[src/rtl/uart_tx_arbiter.sv]
// uart_tx_arbiter: shares one UTXD1B serial transmitter among N_REQ byte sources in
// round-robin order. UTXD1B reports neither busy nor done, so this block times each frame
// (plus an idle gap) on its own before it grants the next source.
//
// Ports
//   clk       system clock
//   rst       synchronous reset, active-high
//   req       level request per source, bit i = source i
//   dat_in    byte of source i on dat_in[8*i+7:8*i]
//   ack       one-cycle pulse: byte of source i accepted
//   tx_dat    byte to UTXD1B, stable from ack until frame end
//   tx_st     one-cycle start pulse to UTXD1B
//   busy      high while a frame or the post-reset guard is in progress
//   grant_id  index of the source currently or last served
module uart_tx_arbiter #(
  parameter int unsigned N_REQ      = 4,
  parameter int unsigned BIT_CYC    = 434,
  parameter int unsigned FRAME_BITS = 10,
  parameter int unsigned GAP_BITS   = 1
) (
  input  logic                       clk,
  input  logic                       rst,
  input  logic [N_REQ-1:0]           req,
  input  logic [8*N_REQ-1:0]         dat_in,
  output logic [N_REQ-1:0]           ack,
  output logic [7:0]                 tx_dat,
  output logic                       tx_st,
  output logic                       busy,
  output logic [$clog2(N_REQ)-1:0]   grant_id
);

  localparam int unsigned FRAME_CYC = BIT_CYC * (FRAME_BITS + GAP_BITS);
  localparam int unsigned GW        = $clog2(N_REQ);
  localparam int unsigned CW        = $clog2(FRAME_CYC);
  localparam logic [CW-1:0] CntMax  = CW'(FRAME_CYC - 1);

  typedef enum logic [1:0] {StGuard, StIdle, StStart, StWait} state_e;

  state_e            state_q;
  logic [CW-1:0]     cnt_q;
  logic [GW-1:0]     ptr_q;
  logic [GW-1:0]     grant_q;
  logic [N_REQ-1:0]  ack_q;
  logic [7:0]        tx_dat_q;
  logic              tx_st_q;
  logic              busy_q;

  // Per-source byte view of the flat data bus.
  logic [7:0] dat_arr [N_REQ];
  for (genvar g = 0; g < N_REQ; g++) begin : g_dat
    assign dat_arr[g] = dat_in[8*g +: 8];
  end

  // Winner: first requesting source at or after ptr, searching cyclically.
  logic [GW-1:0] win;
  logic          win_vld;
  logic [GW-1:0] cand;
  always_comb begin
    win     = '0;
    win_vld = 1'b0;
    cand    = '0;
    for (int unsigned i = 0; i < N_REQ; i++) begin
      cand = GW'((32'(ptr_q) + i) % N_REQ);
      if (!win_vld && req[cand]) begin
        win     = cand;
        win_vld = 1'b1;
      end
    end
  end

  logic [GW-1:0] ptr_next;
  assign ptr_next = (grant_q == GW'(N_REQ - 1)) ? '0 : grant_q + 1'b1;

  always_ff @(posedge clk) begin
    if (rst) begin
      // UTXD1B has no reset and may still be shifting out a frame: wait one full frame.
      state_q  <= StGuard;
      cnt_q    <= CntMax;
      ptr_q    <= '0;
      grant_q  <= '0;
      ack_q    <= '0;
      tx_dat_q <= '0;
      tx_st_q  <= 1'b0;
      busy_q   <= 1'b1;
    end else begin
      ack_q   <= '0;
      tx_st_q <= 1'b0;
      unique case (state_q)
        StGuard: begin
          if (cnt_q == '0) begin
            state_q <= StIdle;
            busy_q  <= 1'b0;
          end else begin
            cnt_q <= cnt_q - 1'b1;
          end
        end
        StIdle: begin
          if (win_vld) begin
            tx_dat_q   <= dat_arr[win];
            grant_q    <= win;
            ack_q[win] <= 1'b1;
            busy_q     <= 1'b1;
            state_q    <= StStart;
          end else begin
            busy_q <= 1'b0;
          end
        end
        StStart: begin
          tx_st_q <= 1'b1;
          cnt_q   <= CntMax;
          state_q <= StWait;
        end
        StWait: begin
          if (cnt_q == '0) begin
            state_q <= StIdle;
            busy_q  <= 1'b0;
            ptr_q   <= ptr_next;
          end else begin
            cnt_q <= cnt_q - 1'b1;
          end
        end
        default: state_q <= StGuard;
      endcase
    end
  end

  assign ack      = ack_q;
  assign tx_dat   = tx_dat_q;
  assign tx_st    = tx_st_q;
  assign busy     = busy_q;
  assign grant_id = grant_q;

endmodule

[config.mk]
export PLATFORM = asap7
export DESIGN_NAME = uart_tx_arbiter
export DESIGN_NICKNAME = d
export VERILOG_FILES = /design/src/rtl/uart_tx_arbiter.sv
export SDC_FILE = /design/constraint.sdc
export NUM_CORES = 1
export LEC_CHECK = 0
export ABC_AREA = 1
export CAP_MARGIN = 20
export CORE_MARGIN = 1
export CORE_UTILIZATION = 65
export CORNER = BC
export CTS_CLUSTER_SIZE = 20
export DETAILED_ROUTE_END_ITERATION = 10
export DONT_BUFFER_PORTS = 1
export MAX_ROUTING_LAYER = M5
export PLACE_DENSITY_LB_ADDON = 0.25
export SYNTH_ARGS = -nofsm -noshare
export SYNTH_HDL_FRONTEND = slang
export SYNTH_SLANG_ARGS = --single-unit
export TNS_END_PERCENT = 1
[constraint.sdc]
# times in ps, capacitances in fF
create_clock -name clk -period 620 [get_ports clk]
set_input_delay 62 -clock clk [delete_from_list [all_inputs] [get_ports clk]]
set_output_delay 62 -clock clk [all_outputs]
set_load 10 [all_outputs]
# Word level (Yosys, flattened, before mapping)
# Cells that the tools add are included.
# word_totals
output_inout_bits,16
regBits,33
# op_classes
eq_ne,7
n_reduce_logical,18
n_addsub,5
order_cmp,7
bitwise_logic,3
n_mux,31
# op_table
operator,count
13-bit case mux with 2 select lines,1
8-bit binary-select mux with 2-bit select,1
8-bit two-way mux,2
2-bit by 3-bit less-than comparator with 1-bit output (second input constant),5
2-bit two-way mux,7
13-bit zero test,1
13-bit two-way mux,1
13-bit by 1-bit subtractor with 13-bit output (second input constant),1
1-bit two-way mux,12
2-bit AND reduction,5
1-bit binary-select mux with 2-bit select,4
2-bit == test (second input constant),3
2-bit case mux with 3 select lines,1
2-bit by 1-bit adder with 2-bit output (second input constant),2
2-bit adder (second input constant),2
1-bit logical AND,4
2-bit != test (second input constant),2
2-bit nonzero test,2
3-bit greater-or-equal comparator (second input constant),1
1-bit zero test,3
2-bit inverter with 3-bit output,1
3-bit OR reduction,1
1-bit demux with 2-bit select,1
2-bit by 1-bit == test with 1-bit output (second input constant),1
other kinds (6),7

# Longest topological paths before layout
# Gate-level depths: netlist of the first run.
# depth
depth_word,16
ltp_mapped,13

# Worst setup path after synthesis of the first run
# Ideal clock, no wire load.
# synth_path
path_type,flip-flop to flip-flop
from,reg cnt_q[0]
to,reg cnt_q[7]
t_arrival_ps,226.5
period_less_slack_ps,241.1
t_required_ps,605.5
stages_incl_launch_ff,12
path_buffers,1
path_slack_ps,378.9
path_cell_list,DFFHQNx1 > AND2x2 > AND3x1 > NAND2x1 > NOR2x1 > NAND2x1 > NOR2x1 > NAND2x1 > AOI21x1 > BUFx3 > NOR2x1 > OAI21x1
# synth_between
elab_chain_len,3
elab_cells_between_ends,6
cone_classes,1 x add/sub; 1 x eq/ne; 2 x mux; 2 x reduce/logical
# synth_lines
item,line_no,rtl
start: declaration,40,logic [CW-1:0] cnt_q;
start signal: assignment,78,cnt_q <= CntMax;
start signal: assignment,94,cnt_q <= cnt_q - 1'b1;
start signal: assignment,110,cnt_q <= CntMax;
13-bit by 1-bit subtractor with 13-bit output / 13-bit zero test (equally long branches),n/a,
13-bit two-way mux / 2-bit != test (equally long branches),n/a,
13-bit case mux with 2 select lines / 2-bit AND reduction (equally long branches),n/a,
# Parallel ways exist; a longest one is shown, timed or not. The select of a mux whose other input is x is not followed.
# A chain may end at the register's enable or synchronous reset.

# Final worst setup path of the first run
# layout_path
from,reg ptr_q[0]
to,"reg tx_dat_q[5], in the netlist tx_dat[5]"
# layout_between
elab_chain_len,16
elab_cells_between_ends,30
cone_classes,3 x add/sub; 19 x mux; 1 x bitwise; 7 x reduce/logical
# layout_lines
item,line_no,rtl
start: declaration,41,logic [GW-1:0] ptr_q;
start signal: assignment,117,ptr_q <= ptr_next;
"parallel branches: the longest is 16 deep, another holds 2-bit by 1-bit adder with 2-bit output",n/a,
end signal: assignment,99,tx_dat_q <= dat_arr[win];
end: declaration,44,logic [7:0] tx_dat_q;
# Several ways; the timed one is not identified. The select of a mux whose other input is x is not followed.

==> impl_results.md, run 1 <==
- Boundary pin count: 54
- Setup violators final: 0
- Area grow syn2layout: 3.93%
- CP peak stage delay: 96 ps
- PortBufs: 0
- ANT nets after route: 0
- Cell taking the most area after synthesis: DFFHQNx1
- Status: complete, no violations
- # diodes: 0
- Post-CTS setup buffer count: 0
- Multi-input logic area: 23.2 um2
- Fraction of layout cells with a size suffix above 1: 11.3%
- Clk network pwr share: 19.3%
- Initial DRC Count: 14
- Seq/Total Area, Yosys: 26.5%
- First-pass GRT wire length: 1010 um
- Via density: 6.46
- Slowest-stage cell, CP: DFFHQNx1
- Final Skew: 3.14 ps
- Startpoint Class: flop
- Sequential share of power: 36.5%
- CP required: 648 ps
- Worst-path cell chain: NOR2x1, NOR2x1, NAND2x1, NAND2x2, NOR2x2, OAI21x1, NAND2x1, NOR2x1, NAND2x1, NAND3x1
- DR WL M4: 44 um
- RSZ-0062 raised after global routing: false
- Syn Nets: 358
- Most frequent cells in the layout: 72 x NAND2x1, 47 x INVx1, 33 x NOR2x1, 33 x DFFHQNx1, 30 x OAI21x1
- Net switching power: 140 uW
- Largest net degree at the start of global routing: 22
- DRT M2 WL: 213 um
- Total Wirelength: 598 um
- Cell family with most CP delay: simple AND/OR/NAND/NOR gates
- Avg WL per Cell: 1.60 um
- Commonest non-fill, non-tap cell in the layout: NAND2x1
- TritonCTS Buffers: 5
- Pwr dens: 8520 nW/um2
- Fill cell count: 312
- Peak supply drop: 0.00191 V
- Synth top area share: 26.5%
- Hold crit path type: input port to flop
- Leak Pwr: 23.3 nW
- CP Max Fanout: 21
- Int Power: 182 uW
- Relative slew slack: 47.0%
- Worst path arrival time: 390 ps
- Via Count: 2409
- Total congestion overflow: 0
- Worst-margin pin slew: 170 ps
- Sw Share: 43.6%
- Clock sinks: 33
- Resized cells post-CTS: 0
- Half-perimeter wire length after placement: 488 um
- DRC Markers: 0
- Clk root buf: BUFx2
- M3 WL: 299 um
- Hold-fix buffers, CTS: 0
- Worst-Skew Late Latency: 38 ps
- Crit. End Element: flop
- Hold slack: 14.4 ps
- Maxcap violations: 0
- Reg area: 9.62 um2
- Post-Syn Area per Cell: 0.114 um2
- TNS Setup: 0 ps
- Non-filler cells, final: 373
- H-tree depth: 2
- Initial Utilization: 67.4%
- Final Cycle Share: 58.3%
- Place WS: 256 ps
- Yosys warns: 1
- Chip Height: 9.48 um
- Die width: 9.48 um
- Finished layout cell area: 37.8 um2
- Buf/Inv on CP: 0
- Core area: 53.9 um2
- Worst Setup Path Type: flop to flop
- Initial DRT Pass Iterations: 2
- Clock-pin slew on the worst setup and hold paths: 23 ps
- Max frequency: 2.77 GHz
- Max Slew Vio Count: 0
- Vias in the first global route: 2409
- Fin crit period: 362 ps
- Clock buffer depth: 2
- Post-Syn Instances: 320
- Cell variety after synth: 27
- Seq cells post-synth: 33
- Combinational fraction of design power: 44.2%
- CTS tree: built
- Final net count: 356
- Placed Area: 36.9 um2
- Total GRT Usage: 11.4%
- Die area: 89.8 um2
- Synth top area cells: DFFHQNx1 26%, NAND2x1 17%, OAI21x1 9.6%
- Setup ws final: 258 ps
- # placed instances: 365
- Final hold violation count: 0
- # rows: 27
- RD Place Congestion: 0.612
- Mapped cell area: 36.3 um2
registers in the layout, indices dropped and copies added, names as in the netlist:
register / count
state_q: 2
grant_id: 2
busy: 1
cnt_q: 13
tx_st: 1
ack: 4
ptr_q: 2
tx_dat: 8
worst paths after layout:
check / cells past startpoint / to / startpoint / slack, ps
max: 10 / tx_dat[5] / ptr_q[0] / 258
min: 1 / cnt_q[6] / rst / 14
max reg2reg: 10 / tx_dat[5] / ptr_q[0] / 258
min reg2reg: 1 / busy / busy / 36
routing by layer:
| metal | GRT usage [%] | vias to the layer above | part of all wire [%] |
|---|---|---|---|
| M1 | - | 994 | - |
| M2 | 17.2 | 1260 | 36 |
| M3 | 18.3 | 108 | 50 |
| M4 | 2.82 | 47 | 7.4 |
| M5 | 4.35 | 0 | 6.7 |
| M6 | - | 0 | 0 |
| M7 | - | - | 0 |
cells by family (layout without fill, tap and decap cells):
| group | after synthesis | count (layout) | synth area share (%) |
|---|---|---|---|
| AND/OR/NAND/NOR | 144 | 144 | 37.8 |
| AO/OA/AOI/OAI | 74 | 74 | 22.6 |
| buffers and inverters | 61 | 60 | 9.59 |
| flip-flops | 33 | 33 | 26.5 |
| XOR/XNOR | 8 | 8 | 3.57 |
area by class of cell:
cell class | count | area share, %
inverters | 52 | 6.45
flip-flops and latches | 33 | 25.5
clock buffers | 8 | 2.39
multi-input cells | 226 | 61.5
well taps | 54 | 4.17
power groups by stage:
stage                     Clock [mW]  Combinational (mW)  Sequential [mW]
final                         0.0622               0.142            0.118
after global routing          0.0654               0.148            0.119
after detailed placement           0               0.142            0.121
after floorplan                    0               0.137            0.120
after global placement             0               0.141            0.121
after CTS                     0.0629               0.142            0.118
synth_stat cells:
library cell  count
AND4x1            1
BUFx6f            2
AO21x1           14
BUFx2             4
OA21x2            1
AOI21x1          29
OAI21x1          30
OR4x1             3
BUFx3             1
INVx1            47
XOR2x2            4
AND2x2            8
BUFx12f           1
NOR3x1            2
INVx5             1
DFFHQNx1         33
NOR2x2            5
NAND2x2           2
XNOR2x2           3
XOR2x1            1
AND3x1           11
BUFx4f            1
NOR2x1           33
INVx2             1
NAND2x1          72
INVx3             3
NAND3x1           7
through the flow:
step / util [%] / power, mW
3_3_place_gp: 68.3 / 0.262
5_1_grt: 70.0 / 0.332
3_5_place_dp: 68.3 / 0.263
6_report: 70.0 / 0.322
4_1_cts: 70.0 / 0.323
2_1_floorplan: - / 0.257
No activity file was read; power rests on OpenSTA's default activity.
==> inputs of run 2 (changes only) <==
Settings changed: CORE_UTILIZATION 65 to 63.
Clock period 620 ps to 370 ps, I/O delays scaled along.
==> run 2 against run 1 <==
Non-clock buffer count grew 3. Final area is essentially flat. Core utilization shrank 1.5 points. Combinational power grew 68%. Flip-flop and latch count is the same. Sequential share of layout area is essentially flat. Largest power group unchanged. Highest routed layer unchanged.
==> impl_results.md, run 2 (synthesis gave the netlist of run 1 again) <==
- Boundary pin count: 54
- RD Place Congestion: 0.609
- Hold crit path type: input port to flop
- Via density: 6.31
- Hold slack: 1.84 ps
- Largest net degree at the start of global routing: 13
- Worst path arrival time: 339 ps
- Total GRT Usage: 10.8%
- Fin crit period: 311 ps
- Post-CTS setup buffer count: 0
- Fraction of layout cells with a size suffix above 1: 11.8%
- Final Skew: 3.06 ps
- Leak Pwr: 23.5 nW
- Final hold violation count: 0
- Area grow syn2layout: 3.97%
- Final Cycle Share: 84.0%
- Initial DRC Count: 40
- Via Count: 2366
- Clock sinks: 33
- Die area: 92.0 um2
- Status: complete, no violations
- Finished layout cell area: 37.8 um2
- Clock buffer depth: 2
- Worst Setup Path Type: flop to flop
- Crit. End Element: flop
- Placed Area: 37.1 um2
- Power Total: 508 uW
- Total Wirelength: 577 um
- # placed instances: 367
- Place WS: 63.5 ps
- Peak supply drop: 0.00386 V
- R2R depth: 12
- CP Max Fanout: 11
- # rows: 27
- Clk root buf: BUFx2
- Final net count: 359
- Resized cells post-CTS: 0
- Worst-margin pin slew: 97.9 ps
- Core area: 55.1 um2
- Max Slew Vio Count: 0
- Initial Utilization: 65.9%
- RSZ-0062 raised after global routing: false
- Hold-fix buffers, CTS: 1
- Chip Height: 9.59 um
- H-tree depth: 2
- Non-filler cells, final: 375
- # diodes: 0
- CTS tree: built
- Fill cell count: 306
- Most frequent cells in the layout: 72 x NAND2x1, 47 x INVx1, 33 x NOR2x1, 33 x DFFHQNx1, 30 x OAI21x1
- Half-perimeter wire length after placement: 477 um
- Vias in the first global route: 2303
- TNS Setup: 0 ps
- Pwr dens: 13400 nW/um2
- Post-layout util: 68.5%
- Setup violators final: 0
- Setup ws final: 59.3 ps
- Total congestion overflow: 0
- TritonCTS Buffers: 5
- Max frequency: 3.22 GHz
- CP required: 399 ps
- Startpoint Class: flop
- Commonest non-fill, non-tap cell in the layout: NAND2x1
- First-pass GRT wire length: 968 um
- Flip-flop count of the largest register after layout: 13
- Hold depth: 2
- Die width: 9.59 um
- Avg WL per Cell: 1.54 um
- DRC Markers: 0
- Initial DRT Pass Iterations: 2
- PortBufs: 0
- Largest Register: cnt_q
- Relative slew slack: 69.4%
- Clock-pin slew on the worst setup and hold paths: 21 ps
- ANT nets after route: 0
- Worst-Skew Late Latency: 37 ps
- Maxcap violations: 0
run 2: cell count changes in the layout (fill, tap and decap cells not counted):
cell    before  now
BUFx2        6    7
BUFx6f       0    2
BUFx12       2    0
BUFx4f       0    1
run 2: final timing paths:
kind / to / slack, ps / from
setup / recovery: tx_dat[4] / 59 / ptr_q[0]
hold / removal: tx_dat[2] / 2 / dat_in[2]
setup reg to reg: tx_dat[4] / 59 / ptr_q[0]
hold reg to reg: busy / 35 / busy
run 2: final cells by class:
| class | instances | area (um2) | area share, % |
|---|---|---|---|
| multi-input cells | 226 | 23.2 | 61.5 |
| flip-flops and latches | 33 | 9.62 | 25.5 |
| inverters | 52 | 2.43 | 6.45 |
| well taps | 54 | 1.57 | 4.17 |
| clock buffers | 7 | 0.554 | 1.47 |
| repair buffers | 3 | 0.365 | 0.965 |
run 2: where the power goes:
part | switching [mW] | internal [mW] | total, mW
registers | 0.0198 | 0.177 | 0.197
clock network | 0.0434 | 0.0282 | 0.0716
logic | 0.170 | 0.0695 | 0.239
total | 0.233 | 0.275 | 0.508
run 2: worst max-delay path: stages (launching register included):
cell and delay, ps:
DFFHQNx1 74, INVx5 24, NOR2x2 12, NOR2x1 20
NAND2x1 21, NAND2x2 18, NOR2x2 14, OAI21x1 44
BUFx6f 28, NAND2x1 10, OAI21x1 7, AOI21x1 8
NAND2x1 11
run 2: layer usage:
| layer | part of all wire [%] | up-vias | track usage, % | routed length (um) |
|---|---|---|---|---|
| M2 | 41 | 1226 | 18.8 | 238 |
| M3 | 45 | 110 | 15.3 | 260 |
| M7 | 0 | - | - | 0 |
| M1 | - | 999 | - | - |
| M6 | 0 | 0 | - | 0 |
| M4 | 8.5 | 31 | 3.19 | 49 |
| M5 | 5.0 | 0 | 3.57 | 29 |
==> inputs of run 3 (changes only) <==
Settings changed: CORE_UTILIZATION 63 to 57.
Clock period 370 ps to 275 ps, I/O delays scaled along.
==> run 3 against run 2 <==
Routed wire length increased by 6.4%. Total power increased by 39%. Flip-flop and latch count unchanged. Sequential share of layout area decreased by 1.2 points. Final area increased by 4.9%. Clock skew increased by 0.45 ps. Critical endpoint is now tx_dat[0]. Largest power group unchanged. Highest routed layer unchanged.
==> impl_results.md, run 3 (synthesis gave the netlist of run 1 again) <==
- RSZ-0062 raised after global routing: false
- RD Place Congestion: 0.618
- Area grow syn2layout: 9.03%
- Clk network pwr share: 13.7%
- Clk root buf: BUFx2
- Max Slew Vio Count: 0
- CTS tree: built
- Net switching power: 319 uW
- Leak Pwr: 24.9 nW
- H-tree depth: 2
- Startpoint Class: flop
- Finished layout cell area: 39.6 um2
- TritonCTS Buffers: 5
- Relative slew slack: 75.3%
- Fill cell count: 352
- M3 WL: 299 um
- Die width: 9.98 um
- Worst path arrival time: 296 ps
- Hold crit path type: input port to flop
- Avg WL per Cell: 1.54 um
- Commonest non-fill, non-tap cell in the layout: NAND2x1
- Core area: 62.2 um2
- Boundary pin count: 54
- Half-perimeter wire length after placement: 496 um
- Worst Setup Path Type: flop to flop
- Sw Share: 45.2%
- CP Max Fanout: 19
- Non-filler cells, final: 399
- Flip-flop count of the largest register after layout: 13
- Clock sinks: 33
- Maxcap violations: 0
- DR WL M4: 47 um
- Max frequency: 3.76 GHz
- First-pass GRT wire length: 1020 um
- DRT M2 WL: 226 um
- Int Power: 387 uW
- Most frequent cells in the layout: 71 x NAND2x1, 47 x INVx1, 33 x DFFHQNx1
- CP required: 305 ps
- # diodes: 0
- Clock buffer depth: 2
- Setup violators final: 0
- Final Cycle Share: 96.7%
- # placed instances: 376
- Initial Utilization: 58.5%
- Via density: 6.18
- Die area: 99.7 um2
- Multi-input logic area: 23.4 um2
- Final Skew: 3.51 ps
- Pwr dens: 17800 nW/um2
- PortBufs: 0
- Fin crit period: 266 ps
- Total GRT Usage: 10.3%
- Final net count: 379
- Crit. End Element: flop
- DRC Markers: 0
- Status: complete, no violations
- Chip Height: 9.98 um
- TNS Setup: 0 ps
- Largest Register: cnt_q
- Total congestion overflow: 0
- Fraction of layout cells with a size suffix above 1: 17.9%
- Worst-margin pin slew: 79.0 ps
- Final hold violation count: 0
- # rows: 29
- Total Wirelength: 614 um
- Reg area: 9.62 um2
- ANT nets after route: 0
- Placed Area: 37.7 um2
- Max Used Layer: M5
- Initial DRC Count: 22
- Largest net degree at the start of global routing: 20
- Vias in the first global route: 2432
- Initial DRT Pass Iterations: 3
- Via Count: 2465
- Sequential share of power: 37.0%
- Peak supply drop: 0.00469 V
- Clock-pin slew on the worst setup and hold paths: 22 ps
- Worst-Skew Late Latency: 37 ps
- Combinational fraction of design power: 49.3%
run 3: cell types whose count changed in the layout (fill, tap and decap cells not counted):
cell,previous run,this run
BUFx2,7,21
NAND2x1,72,71
BUFx3,0,6
NOR2x2,5,7
NAND2x2,2,3
NOR2x1,33,31
run 3: power groups by stage:
stage	clock network [mW]	registers (mW)	logic, mW
floorplan	0	0.270	0.310
global placement	0	0.269	0.334
detailed placement	0	0.269	0.336
CTS	0.0989	0.261	0.348
global route	0.104	0.263	0.363
finish	0.0968	0.261	0.348
run 3: layout make-up:
| cell class | instances | share of cell area [%] |
|---|---|---|
| well taps | 58 | 4.27 |
| clock buffers | 7 | 1.40 |
| flip-flops and latches | 33 | 24.3 |
| repair buffers | 23 | 4.82 |
| inverters | 52 | 6.15 |
| multi-input cells | 226 | 59.1 |
run 3: timing repair:
action / CTS / global route
setup buffers: 0 / 1
endpoints found under the hold margin: 21 / 2
hold buffers: 13 / 2
endpoints found under the setup margin: 0 / 5
gates resized for setup: 0 / 3
run 3: metal layers:
| metal | up-vias | global-route usage [%] |
|---|---|---|
| M7 | - | - |
| M6 | 0 | - |
| M5 | 0 | 4.03 |
| M4 | 40 | 2.38 |
| M3 | 110 | 15.8 |
| M2 | 1276 | 16.5 |
| M1 | 1039 | - |
run 3: final timing paths:
check	end	start	slack (ps)	cells past startpoint
setup reg to reg	tx_dat[0]	ptr_q[0]	9	14
hold reg to reg	busy	busy	35	1
hold / removal	tx_dat[1]	dat_in[17]	0.8	3
setup / recovery	tx_dat[0]	ptr_q[0]	9	14
run 3: stage by stage:
stage / setup slack (ps) / util, % / hold WS, ps / power, mW
after floorplan: 33.9 / - / 33.0 / 0.580
after global placement: 16.4 / 60.7 / 23.5 / 0.603
after detailed placement: 12.1 / 60.7 / 24.0 / 0.605
after CTS: 2.92 / 63.1 / 0.0588 / 0.708
after global routing: 0.308 / 63.7 / 0.0297 / 0.729
final: 9.21 / 63.7 / 0.759 / 0.706
run 3: worst max-delay path: stages (launching register included):
cell      delay [ps]
DFFHQNx1          41
BUFx6f            21
INVx5             13
NAND2x1           15
NAND2x1           12
NOR2x2            14
OAI21x1           16
NOR2x2            13
OAI21x1           14
BUFx6f            24
INVx3             19
NAND2x1            8
AO21x1            17
NAND2x1            7
BUFx2             13
